File: config.mk
export PLATFORM = asap7
export DESIGN_NAME = uart_tx_line_arbiter
export DESIGN_NICKNAME = d
export VERILOG_FILES = /design/src/rtl/uart_arb_pkg.sv /design/src/rtl/rr_picker.sv /design/src/rtl/uart_tx_line_arbiter.sv
export SDC_FILE = /design/constraint.sdc
export NUM_CORES = 1
export LEC_CHECK = 0
export BUFFER_PORTS_ARGS = -buffer_cell BUFx2_ASAP7_75t_R
export CAP_MARGIN = 20
export CELL_PAD_IN_SITES_DETAIL_PLACEMENT = 1
export CELL_PAD_IN_SITES_GLOBAL_PLACEMENT = 1
export CORE_AREA = 0.8 0.8 12.8 9.4
export CORNER = BC
export DETAILED_ROUTE_END_ITERATION = 7
export DIE_AREA = 0 0 13.6 10.2
export PLACE_DENSITY_LB_ADDON = 0.1
export SLEW_MARGIN = 20
export SYNTH_ARGS = -nofsm -noshare
export SYNTH_HDL_FRONTEND = slang
export SYNTH_SLANG_ARGS = --single-unit
File: constraint.sdc
# times in ps, capacitances in fF
create_clock -name clk -period 370 [get_ports clk]
set_clock_uncertainty 20 [all_clocks]
set_input_delay 18.5 -clock clk [delete_from_list [all_inputs] [get_ports clk]]
set_output_delay 18.5 -clock clk [all_outputs]
set_load 2 [all_outputs]
File: src/rtl/uart_arb_pkg.sv
// Shared constants and state type for the UART transmit line arbiter.
package uart_arb_pkg;

    localparam logic [7:0] ASCII_LF = 8'h0A;

    localparam int CLOCK_FREQ            = 12_000_000;
    localparam int GAP_TIMEOUT_DEFAULT   = CLOCK_FREQ / 10;
    localparam int START_TIMEOUT_DEFAULT = 16;

    typedef enum logic [2:0] {
        IDLE       = 3'd0,
        ACCEPT     = 3'd1,
        ISSUE      = 3'd2,
        WAIT_START = 3'd3,
        WAIT_DONE  = 3'd4
    } arb_state_t;

endpackage

File: src/rtl/rr_picker.sv
// Combinational round-robin picker: first asserted request at or cyclically after the pointer.
module rr_picker #(
    parameter int NUM_REQ = 3
) (
    input  logic [NUM_REQ-1:0]         req,
    input  logic [$clog2(NUM_REQ)-1:0] pointer,
    output logic [$clog2(NUM_REQ)-1:0] grant,
    output logic                       any_req
);

    localparam int IDX_W = $clog2(NUM_REQ);

    int   idx;
    logic found;

    always_comb begin
        grant = '0;
        found = 1'b0;
        idx   = 0;
        for (int i = 0; i < NUM_REQ; i++) begin
            idx = (int'(pointer) + i) % NUM_REQ;
            if (!found && req[idx]) begin
                grant = IDX_W'(idx);
                found = 1'b1;
            end
        end
    end

    assign any_req = |req;

endmodule

File: src/rtl/uart_tx_line_arbiter.sv
// Shares one uart_tx among several byte-stream requesters, granting ownership per line
// (released on LF or after an idle gap timeout) so lines never interleave.
module uart_tx_line_arbiter
    import uart_arb_pkg::*;
#(
    parameter int NUM_REQ       = 3,
    parameter int GAP_TIMEOUT   = GAP_TIMEOUT_DEFAULT,
    parameter int START_TIMEOUT = START_TIMEOUT_DEFAULT
) (
    input  logic                         clk,
    input  logic                         rst_n,
    input  logic [8*NUM_REQ-1:0]         req_data,
    input  logic [NUM_REQ-1:0]           req_valid,
    output logic [NUM_REQ-1:0]           req_ready,
    output logic [7:0]                   tx_data,
    output logic                         tx_data_valid,
    input  logic                         tx_busy,
    output logic [$clog2(NUM_REQ)-1:0]   grant_id,
    output logic                         line_active,
    output logic                         abort_pulse,
    output logic [7:0]                   timeout_count
);

    localparam int IDX_W   = $clog2(NUM_REQ);
    localparam int GAP_W   = $clog2(GAP_TIMEOUT + 1);
    localparam int START_W = $clog2(START_TIMEOUT + 1);
    localparam logic [GAP_W-1:0]   GAP_LAST   = GAP_W'(GAP_TIMEOUT - 1);
    localparam logic [START_W-1:0] START_LAST = START_W'(START_TIMEOUT - 1);

    arb_state_t         state;
    logic [IDX_W-1:0]   pointer;
    logic [IDX_W-1:0]   pick;
    logic [IDX_W-1:0]   next_pointer;
    logic               any_req;
    logic               is_lf;
    logic               byte_done;
    logic [GAP_W-1:0]   gap_count;
    logic [START_W-1:0] start_count;
    logic [7:0]         owner_byte;

    rr_picker #(
        .NUM_REQ (NUM_REQ)
    ) u_picker (
        .req     (req_valid),
        .pointer (pointer),
        .grant   (pick),
        .any_req (any_req)
    );

    assign owner_byte   = req_data[8*grant_id +: 8];
    assign next_pointer = (grant_id == IDX_W'(NUM_REQ - 1)) ? '0 : grant_id + IDX_W'(1);

    // A missing busy edge (uart_tx dropped the pulse) is treated as a finished byte.
    assign byte_done = !tx_busy &&
                       ((state == WAIT_DONE) || (state == WAIT_START && start_count == START_LAST));

    always_comb begin
        req_ready = '0;
        if (state == ACCEPT) begin
            req_ready[grant_id] = 1'b1;
        end
    end

    always_ff @(posedge clk or negedge rst_n) begin
        if (!rst_n) begin
            state         <= IDLE;
            tx_data       <= '0;
            tx_data_valid <= 1'b0;
            grant_id      <= '0;
            line_active   <= 1'b0;
            abort_pulse   <= 1'b0;
            timeout_count <= '0;
            pointer       <= '0;
            gap_count     <= '0;
            start_count   <= '0;
            is_lf         <= 1'b0;
        end else begin
            tx_data_valid <= 1'b0;
            abort_pulse   <= 1'b0;
            case (state)
                IDLE: begin
                    if (any_req) begin
                        grant_id    <= pick;
                        line_active <= 1'b1;
                        gap_count   <= '0;
                        state       <= ACCEPT;
                    end
                end
                ACCEPT: begin
                    if (req_valid[grant_id]) begin
                        tx_data       <= owner_byte;
                        is_lf         <= (owner_byte == ASCII_LF);
                        gap_count     <= '0;
                        tx_data_valid <= 1'b1;
                        state         <= ISSUE;
                    end else if (gap_count == GAP_LAST) begin
                        line_active <= 1'b0;
                        abort_pulse <= 1'b1;
                        if (timeout_count != 8'hFF) begin
                            timeout_count <= timeout_count + 8'd1;
                        end
                        pointer   <= next_pointer;
                        gap_count <= '0;
                        state     <= IDLE;
                    end else begin
                        gap_count <= gap_count + GAP_W'(1);
                    end
                end
                ISSUE: begin
                    start_count <= '0;
                    state       <= WAIT_START;
                end
                WAIT_START, WAIT_DONE: begin
                    if (byte_done) begin
                        if (is_lf) begin
                            line_active <= 1'b0;
                            pointer     <= next_pointer;
                            state       <= IDLE;
                        end else begin
                            state <= ACCEPT;
                        end
                    end else if (state == WAIT_START) begin
                        if (tx_busy) begin
                            state <= WAIT_DONE;
                        end else begin
                            start_count <= start_count + START_W'(1);
                        end
                    end
                end
                default: state <= IDLE;
            endcase
        end
    end

endmodule
==> results of run 1 <==
-- synthesized netlist by cell type (all sizes together) --
master	count	area [µm²]
OR2	8	0.7290
OA211	5	0.5832
XNOR2	5	0.8019
OA22	1	0.1458
AND3	15	1.312
AO32	3	0.3499
AND2	21	1.895
DFFASRHQN	53	20.09
TIEHI	1	0.04374
NOR2	10	0.8748
XOR2	2	0.3208
OAI22	2	0.2916
OA21	19	1.939
OR3	23	2.056
AND5	1	0.1166
BUF	13	1.123
AND4	5	0.5103
OA31	1	0.2187
AOI22	2	0.2916
AO22	7	0.9185
AO211	1	0.2333
OAI21	16	1.866
AO221	1	0.1458
INV	43	1.895
OR5	2	0.2333
AOI21	10	1.166
AO21	35	3.062
OR4	14	1.443
NAND2	23	2.012
AOI211	1	0.1750
-- worst min-delay path by stage --
stage,start,endpoint,cells past startpoint
after floorplan,rst_n,abort_pulse,0
after global placement,start_count[4],start_count[4],1
after detailed placement,tx_busy,state[2],2
after CTS,tx_busy,start_count[4],5
after global routing,tx_busy,start_count[4],5
final,rst_n,gap_count[15],2
-- state kept, by name, indices dropped and copies added, names as in the netlist --
signal and flops:
gap_count 21, timeout_count 8, tx_data 8, start_count 5, state 3, grant_id 2
pointer 2, abort_pulse 1, is_lf 1, line_active 1, tx_data_valid 1
-- placed cells by master, fill, tap and decap left out, drive strengths merged, types with 3 or more instances in the layout --
master     netlist  final
AO21            35     35
AO22             7      7
XNOR2            5      5
NAND2           23     23
AOI21           10     10
NOR2            10     10
AND4             5      5
OR4             14     14
OR2              8      8
OR3             23     23
DFFASRHQN       53     53
OA211            5      5
AND2            21     21
AO32             3      3
INV             43     44
OA21            19     19
TIEHI            1     53
BUF             13     95
AND3            15     15
OAI21           16     16
-- per-stage QoR --
step                hold slack [ps]  worst slack, ps
finish                       -1.351            76.65
global route                  2.232            67.18
CTS                           1.339            78.46
detailed placement            17.84            79.61
global placement              17.04            84.55
floorplan                    -18.40            104.9
-- where the power goes --
part	switching, µW	internal (µW)	total (µW)
combinational	303	279	582
sequential	60.3	239	300
clock	71.0	56.7	128
-- logic make-up after synthesis --
family,after synthesis,share of synthesized area (%)
xor+xnor,7,2.397
buf+inv,56,6.443
compound gates,104,24.31
other cells,1,0.09337
flops,53,42.89
simple gates,122,23.87
-- layer usage --
metal	global-route usage [%]	wire length [µm]	part of all wire (%)
M4	2.662	82	8.2
M6	0	0	0
M2	21.23	403	40
M7	0	0	0
M5	1.864	38	3.8
M3	18.16	477	48
-- area by class of cell --
class | count | share of cell area (%)
Timing Repair Buffer | 88 | 11.25
Sequential cell | 53 | 35.15
Tap cell | 62 | 3.163
Clock inverter | 1 | 0.1786
Tie cell | 53 | 4.056
Clock buffer | 7 | 1.429
Multi-Input combinational cell | 233 | 41.45
Inverter | 43 | 3.316
-- timing repair --
action	in CTS	in global routing
hold endpoints to repair	71	0
endpoints found under the setup margin	0	0
setup buffers	0	0
hold buffers	34	0
==> out/summary.txt, run 1 <==
PwrDens -> 17660 nW/µm²
Final min period -> 293.3 ps
Cell Rows -> 31
RSZ-0062 raised after global routing -> no
DIE AREA -> 138.7 µm²
area delta synth->final -> 22.00%
clk root buf -> BUFx4
Hold WS -> -1.351 ps
Final Instance Area -> 57.15 µm²
Reg-to-Reg End -> timeout_count[2]
Overflow after GRT -> 0
number of buffers created by CTS -> 5
Mapped Cells -> 343
Placeable Area -> 100.3 µm²
Cells after DPL -> 498
I/O Buffers -> 53
clock-pin transition on the worst setup and hold timing paths -> 23 ps
Arr. time, crit path -> 306 ps
first-pass GRT wire length -> 1588 µm
GRT Util Overall -> 9.006%
CP startpoint -> grant_id[1]
Netlist cell types -> 37
DP Area -> 53.76 µm²
Final Hold Vio Count -> 4
pin count of the biggest net entering global routing -> 54
R2R setup slack -> 77 ps
layout cell share with drive strength beyond 1 -> 33.89%
antenna diode count -> 0
Required @ worst endpoint -> 383 ps
vias -> 3651
post-route ant nets -> 0
placer's final routability congestion estimate -> 0.5457
Max Clk Rate -> 3.409 GHz
Crit Path Max Fanout -> 17
Fillers -> 756
die height -> 10.20 µm
crit path capture -> timeout_count[2]
vias per cell -> 6.761
Static Leakage -> 0.02773 µW
TritonCTS clock tree -> built
setup violators final -> 0
delay-heaviest family, CP -> compound AO/OA/AOI/OAI gates
CTS resizes -> 0
sequential-to-total area share from yosys stat -> 42.89%
Ports -> 54
Non-Filler Instances -> 540
worst-case clock buffer depth -> 2
footprint of the multi-input gates -> 23.69 µm²
Ys Warns -> 1
Max-Cap Viols -> 0
worst path cell trace -> NAND2x1 > OAI21x1 > AOI211x1 > OA211x2 > AND3x1 > XNOR2x2
Clock Latency Late Sink -> 45 ps
number of global-route vias before repair -> 3403
critical path's slowest cell -> DFFASRHQNx1
peak supply drop -> 4.394 mV
critical path endpoint category -> flop
status -> finished with violations
routed wire length -> 1002 µm
Final Net Count -> 507
worst-margin pin slew -> 177.5 ps
worst r2r path cells -> 6
clock sink count -> 53
Clock H-tree levels -> 2
Post-Syn Area -> 46.85 µm²
Critical Path Max Stage Delay -> 80 ps
WL per Instance -> 1.856 µm
CP Depth -> 6
Die X -> 13.60 µm
FF-to-FF Start -> grant_id[1]
FF+latch area -> 20.09 µm²
post-DP HPWL -> 733.1 µm
Yosys reg bits -> 53
mean post-synth cell area -> 0.1366 µm²
worst hold path type -> input pin to async pin
failing checks -> hold timing
crit path buf inv count -> 0
DRC violations left -> 0
total power -> 1010 µW
Tcrit/Tclk final -> 79.28%
Crit Path Class -> flop to flop
Iteration-0 DRC Markers -> 77
Initial DRT Pass Iterations -> 3
count of pins over their slew limit -> 0
Slew headroom -> 44.52%
final core utilization -> 56.96%
startpoint types -> flop
Setup TNS -> 0 ps
Initial Utilization -> 46.69%
Power figures use the tool's default switching activity.
==> run 2, diff against run 1 <==
Settings changed: CORE_AREA 0.8 0.8 12.8 9.4 to 0.8 0.8 13 9.6, DIE_AREA 0 0 13.6 10.2 to 0 0 13.8 10.4.
Clock period 370 ps to 290 ps, I/O delays scaled along.
==> run 2 against run 1 <==
The run now ends clean; global-route usage down 0.074 points; register-to-register slack worse by 51 ps; first-iteration DRC count increased by 36%; sequential power up 21%; sequential cell count stayed put; fmax increased by 11%; via count up 2.5%; die area grew 3.5%; critical path depth unchanged; core utilization decreased by 1.3 points; combinational power up 35%; total power up 30%; largest power group unchanged.
==> out/summary.txt, run 2 (same netlist as run 1, synthesis figures left out) <==
Final Net Count -> 522 (was 507)
worst-margin pin slew -> 85.11 ps (was 177.5 ps)
pin count of the biggest net entering global routing -> 26 (was 54)
Cells after DPL -> 506 (was 498)
I/O Buffers -> 53 (unchanged)
area delta synth->final -> 24.68% (was 22.00%)
critical path's slowest cell -> DFFASRHQNx1 (unchanged)
worst hold path type -> input pin to flop (was input pin to async pin)
GRT Util Overall -> 8.932% (was 9.006%)
placer's final routability congestion estimate -> 0.5567 (was 0.5457)
Final Hold Vio Count -> 0 (was 4)
number of flip-flops in the largest register -> 21 (unchanged)
antenna diode count -> 0 (unchanged)
Required @ worst endpoint -> 303 ps (was 383 ps)
clock sink count -> 53 (unchanged)
Setup TNS -> 0 ps (unchanged)
TritonCTS clock tree -> built (unchanged)
number of global-route vias before repair -> 3573 (was 3403)
worst setup margin -> 25.38 ps (was 76.65 ps)
routed wire length -> 1020 µm (was 1002 µm)
RSZ-0062 raised after global routing -> no (unchanged)
count of pins over their slew limit -> 0 (unchanged)
number of buffers created by CTS -> 5 (unchanged)
vias per cell -> 6.718 (was 6.761)
Crit Path Max Fanout -> 7 (was 17)
setup violators final -> 0 (unchanged)
most used cell along the critical path -> OR3x1
Clock H-tree levels -> 2 (unchanged)
Initial DRT Pass Iterations -> 4 (was 3)
Final Instance Area -> 58.41 µm² (was 57.15 µm²)
wire length on M4 -> 65 µm (was 82 µm)
Initial Utilization -> 44.63% (was 46.69%)
vias -> 3742 (was 3651)
Crit Path Class -> flop to flop (unchanged)
PwrDens -> 22450 nW/µm² (was 17660 nW/µm²)
post-DP HPWL -> 752.3 µm (was 733.1 µm)
DIE AREA -> 143.5 µm² (was 138.7 µm²)
top flop regs -> gap_count (21), timeout_count (8), tx_data (8) (unchanged)
Die X -> 13.80 µm (was 13.60 µm)
WL per Instance -> 1.831 µm (was 1.856 µm)
total power -> 1311 µW (was 1010 µW)
die height -> 10.40 µm (was 10.20 µm)
worst path cell trace -> OR4x2 > OR3x4 > OR3x1 > OR3x1 > XOR2x2 > AND2x2 (was NAND2x1 > OAI21x1 > AOI211x1 > OA211x2 > AND3x1 > XNOR2x2)
Overflow after GRT -> 0 (unchanged)
worst-case clock buffer depth -> 2 (unchanged)
Static Leakage -> 0.02873 µW (was 0.02773 µW)
Critical Path Max Stage Delay -> 49 ps (was 80 ps)
Post-CTS Setup Inserts -> 0 (unchanged)
Routed M3 length -> 478 µm (was 477 µm)
dpl ws -> 29.28 ps (was 79.61 ps)
Cell Rows -> 32 (was 31)
Non-Filler Instances -> 557 (was 540)
critical path endpoint category -> flop (unchanged)
Fillers -> 778 (was 756)
Max-Cap Viols -> 0 (unchanged)
WL M2 -> 439 µm (was 403 µm)
Max Clk Rate -> 3.779 GHz (was 3.409 GHz)
clk root buf -> BUFx4 (unchanged)
startpoint types -> flop (unchanged)
Slew headroom -> 73.40% (was 44.52%)
Placeable Area -> 105.0 µm² (was 100.3 µm²)
Ports -> 54 (unchanged)
Clock Latency Late Sink -> 45 ps (about the same)
Biggest register -> gap_count (unchanged)
Final min period -> 264.6 ps (was 293.3 ps)
Tcrit/Tclk final -> 91.25% (was 79.28%)
status -> finished, final reports clean (was finished with violations)
post-route ant nets -> 0 (unchanged)
DP Area -> 54.34 µm² (was 53.76 µm²)
peak supply drop -> 5.494 mV (was 4.394 mV)
Arr. time, crit path -> 278 ps (was 306 ps)
layout cell share with drive strength beyond 1 -> 35.90% (was 33.89%)
first-pass GRT wire length -> 1680 µm (was 1588 µm)
most common cell after layout, fill and taps aside -> BUFx2 (unchanged)
clock-pin transition on the worst setup and hold timing paths -> 24 ps (was 23 ps)
DRC violations left -> 0 (unchanged)
Iteration-0 DRC Markers -> 105 (was 77)
commonest cells after routing, fill and taps aside -> 96 x BUFx2, 53 x DFFASRHQNx1, 53 x TIEHIx1 (was 88 x BUFx2, 53 x DFFASRHQNx1, 53 x TIEHIx1)
[run 2: cell count changes in the layout (fill, tap and decap cells not counted)]
cell	previous run	this run
BUFx2	88	96
BUFx3	1	7
INVx4	0	1
[run 2: worst paths after layout]
check	startpoint	to	slack, ps	cells past startpoint
max reg2reg	gap_count[2]	gap_count[14]	25	6
min	req_data[21]	tx_data[5]	0.9	5
max	gap_count[2]	gap_count[14]	25	6
max in group asynchronous	rst_n	gap_count[2]	181	7
min reg2reg	start_count[4]	start_count[4]	18	1
min in group asynchronous	rst_n	timeout_count[6]	6	6
[run 2: final cells by class]
class                      count  area (µm²)  share of cell area (%)
clock buffer                   6      0.7436                   1.273
clock inverter                 2      0.1895                  0.3245
inverter                      43       1.895                   3.245
multi-input combinational    233       23.69                   40.56
sequential                    53       20.09                   34.40
tap                           64       1.866                   3.195
tie                           53       2.318                   3.969
timing repair buffer         103       7.611                   13.03
[run 2: per-stage QoR]
step / utilization, % / hold slack, ps
after global routing: 55.64 / 1.132
after floorplan: - / -22.40
after CTS: 55.64 / 1.028
after global placement: 51.76 / 13.88
after detailed placement: 51.76 / 13.99
final: 55.64 / 0.9272
[run 2: worst max-delay path, delay by kind of cell, from the launching register on]
| kind | cells | cell delay (ps) |
|---|---|---|
| DFF | 1 | 49 |
| and+or+nand+nor | 5 | 157 |
| xor gates and xnor gates | 1 | 25 |
[run 2: metal layers]
| metal | vias up | part of all wire [%] | track usage (%) |
|---|---|---|---|
| M1 | 1433 | - | - |
| M2 | 2082 | 43 | 21.82 |
| M3 | 184 | 47 | 17.74 |
| M4 | 43 | 6.4 | 2.305 |
| M5 | 0 | 3.6 | 1.749 |
| M6 | 0 | 0 | 0 |
| M7 | - | 0 | 0 |
[run 2: timing repair]
item	CTS	global route
hold endpoints to repair	72	0
gates resized for setup	0	0
hold buffers	43	0
[run 2: power breakdown]
| part | internal (µW) | switching, µW | leakage (µW) |
|---|---|---|---|
| clock network | 70.3 | 94.7 | 0.000756 |
| registers | 305 | 57.8 | 0.00578 |
| logic | 373 | 410 | 0.0222 |
==> run 3, diff against run 2 <==
Settings changed: CORE_AREA 0.8 0.8 13 9.6 to 0.8 0.8 12.5 9.2, CTS_CLUSTER_SIZE set to 24, DIE_AREA 0 0 13.8 10.4 to 0 0 13.3 10.
Clock period 290 ps to 331 ps, I/O delays scaled along.
==> run 3 against run 2 <==
The flow now finishes with violations (hold timing); largest power group unchanged; critical path type unchanged; worst hold slack got worse by 5.7 ps; sequential share of layout area increased by 0.57 points; total power decreased by 14%; global-route usage increased by 0.93 points; cell count decreased by 2.0%.
==> out/summary.txt, run 3 (same netlist as run 1, synthesis figures left out) <==
clk root buf -> BUFx4 (unchanged)
Arr. time, crit path -> 292 ps (was 278 ps)
die height -> 10 µm (was 10.40 µm)
peak supply drop -> 4.200 mV (was 5.494 mV)
wire length on M4 -> 76 µm (was 65 µm)
WL M2 -> 413 µm (was 439 µm)
commonest cells after routing, fill and taps aside -> 92 x BUFx2, 53 x DFFASRHQNx1, 53 x TIEHIx1 (was 96 x BUFx2, 53 x DFFASRHQNx1, 53 x TIEHIx1)
clock-pin transition on the worst setup and hold timing paths -> 23 ps (was 24 ps)
Non-Filler Instances -> 546 (was 557)
Slew headroom -> 36.56% (was 73.40%)
worst-case clock buffer depth -> 2 (unchanged)
final core utilization -> 58.86% (was 55.64%)
Final Instance Area -> 57.46 µm² (was 58.41 µm²)
number of global-route vias before repair -> 3608 (was 3573)
DP Area -> 53.93 µm² (was 54.34 µm²)
Max-Cap Viols -> 0 (unchanged)
routed wire length -> 1039 µm (was 1020 µm)
post-route ant nets -> 0 (unchanged)
Clock H-tree levels -> 2 (unchanged)
number of flip-flops in the largest register -> 21 (unchanged)
Placeable Area -> 97.63 µm² (was 105.0 µm²)
Iteration-0 DRC Markers -> 63 (was 105)
post-DP HPWL -> 756.8 µm (was 752.3 µm)
GRT Util Overall -> 9.857% (was 8.932%)
startpoint types -> flop (unchanged)
Routed M3 length -> 520 µm (was 478 µm)
Cell Rows -> 31 (was 32)
Die X -> 13.30 µm (was 13.80 µm)
Biggest register -> gap_count (unchanged)
worst hold path type -> input pin to async pin (was input pin to flop)
layout cell share with drive strength beyond 1 -> 34.71% (was 35.90%)
Initial Utilization -> 47.98% (was 44.63%)
critical path endpoint category -> flop (unchanged)
vias per cell -> 6.853 (was 6.718)
placer's final routability congestion estimate -> 0.5694 (was 0.5567)
Max Clk Rate -> 3.585 GHz (was 3.779 GHz)
I/O Buffers -> 53 (unchanged)
worst-margin pin slew -> 203.0 ps (was 85.11 ps)
first-pass GRT wire length -> 1697 µm (was 1680 µm)
Clock Latency Late Sink -> 45 ps (about the same)
TritonCTS clock tree -> built (unchanged)
status -> finished with violations (was finished, final reports clean)
PwrDens -> 19570 nW/µm² (was 22450 nW/µm²)
top flop regs -> gap_count (21), timeout_count (8), tx_data (8) (unchanged)
RSZ-0062 raised after global routing -> no (unchanged)
Fillers -> 772 (was 778)
Setup TNS -> 0 ps (unchanged)
vias -> 3742 (unchanged)
Initial DRT Pass Iterations -> 3 (was 4)
Overflow after GRT -> 0 (unchanged)
most common cell after layout, fill and taps aside -> BUFx2 (unchanged)
Hold WS -> -4.743 ps (was 0.9272 ps)
area delta synth->final -> 22.66% (was 24.68%)
Crit Path Class -> flop to flop (unchanged)
Static Leakage -> 0.02791 µW (was 0.02873 µW)
clock sink count -> 53 (unchanged)
setup violators final -> 0 (unchanged)
number of buffers created by CTS -> 5 (unchanged)
Crit Path Max Fanout -> 7 (unchanged)
Final min period -> 278.9 ps (was 264.6 ps)
count of pins over their slew limit -> 0 (unchanged)
Cells after DPL -> 500 (was 506)
Ports -> 54 (unchanged)
DRC violations left -> 0 (unchanged)
Tcrit/Tclk final -> 84.26% (was 91.25%)
WL per Instance -> 1.903 µm (was 1.831 µm)
antenna diode count -> 0 (unchanged)
DIE AREA -> 133.0 µm² (was 143.5 µm²)
Final Net Count -> 513 (was 522)
Required @ worst endpoint -> 344 ps (was 303 ps)
pin count of the biggest net entering global routing -> 52 (was 26)
Post-CTS Setup Inserts -> 0 (unchanged)
Final Hold Vio Count -> 3 (was 0)
failing checks -> hold timing
## run 3: cell count changes in the layout (fill, tap and decap cells not counted)
cell    previous run  this run
INVx4              1         0
BUFx3              7         3
BUFx12             1         0
BUFx2             96        92
INVx3              0         1
## run 3: what timing repair did
action,in CTS,in global routing
resized for setup,0,0
hold buffers,38,0
hold endpoints to repair,72,0
## run 3: final cells by class
class	instances	area, µm²	share of cell area, %
clock buffer	6	0.5832	1.015
clock inverter	2	0.1750	0.3045
inverter	43	1.895	3.299
multi-input combinational	233	23.69	41.23
sequential	53	20.09	34.97
tap	62	1.808	3.146
tie	53	2.318	4.035
timing repair buffer	94	6.896	12.00
## run 3: power by group
part / leakage [µW] / switching [µW] / internal, µW
combinational: 0.0216 / 347 / 319
clock: 0.000554 / 80.6 / 44.7
sequential: 0.00578 / 65.5 / 268
total: 0.0279 / 493 / 631
## run 3: path summary, 6_finish.rpt
kind	from	endpoint	slack [ps]	cells past startpoint
hold / removal	rst_n	tx_data[0]	-5	3
max in group asynchronous	rst_n	tx_data[2]	237	4
setup / recovery	gap_count[1]	gap_count[14]	52	6
hold reg to reg	start_count[4]	start_count[4]	18	1
setup reg to reg	gap_count[1]	gap_count[14]	52	6
min in group clk	tx_busy	start_count[4]	2	5
## run 3: worst max-delay path, cell delays in order, from the launching register on
cell and delay (ps):
DFFASRHQNx1 60, OR4x2 46, OR3x4 39, OR3x1 33, OR3x1 28, XOR2x2 26, AND2x2 14
## run 3: metrics by stage
stage / power [µW] / setup WS (ps) / hold WS [ps]
floorplan: 865.6 / 65.89 / -20.35
global placement: 949.9 / 59.42 / 16.15
detailed placement: 958.7 / 55.25 / 17.59
CTS: 1121 / 52.89 / 0.6381
global route: 1168 / 46.09 / 1.785
finish: 1124 / 52.10 / -4.743
## run 3: per-layer routing
metal / GRT usage [%] / share of wire, %
M2: 22.92 / 40
M3: 20.40 / 50
M4: 2.763 / 7.3
M5: 1.838 / 2.8
M6: 0 / 0
M7: 0 / 0
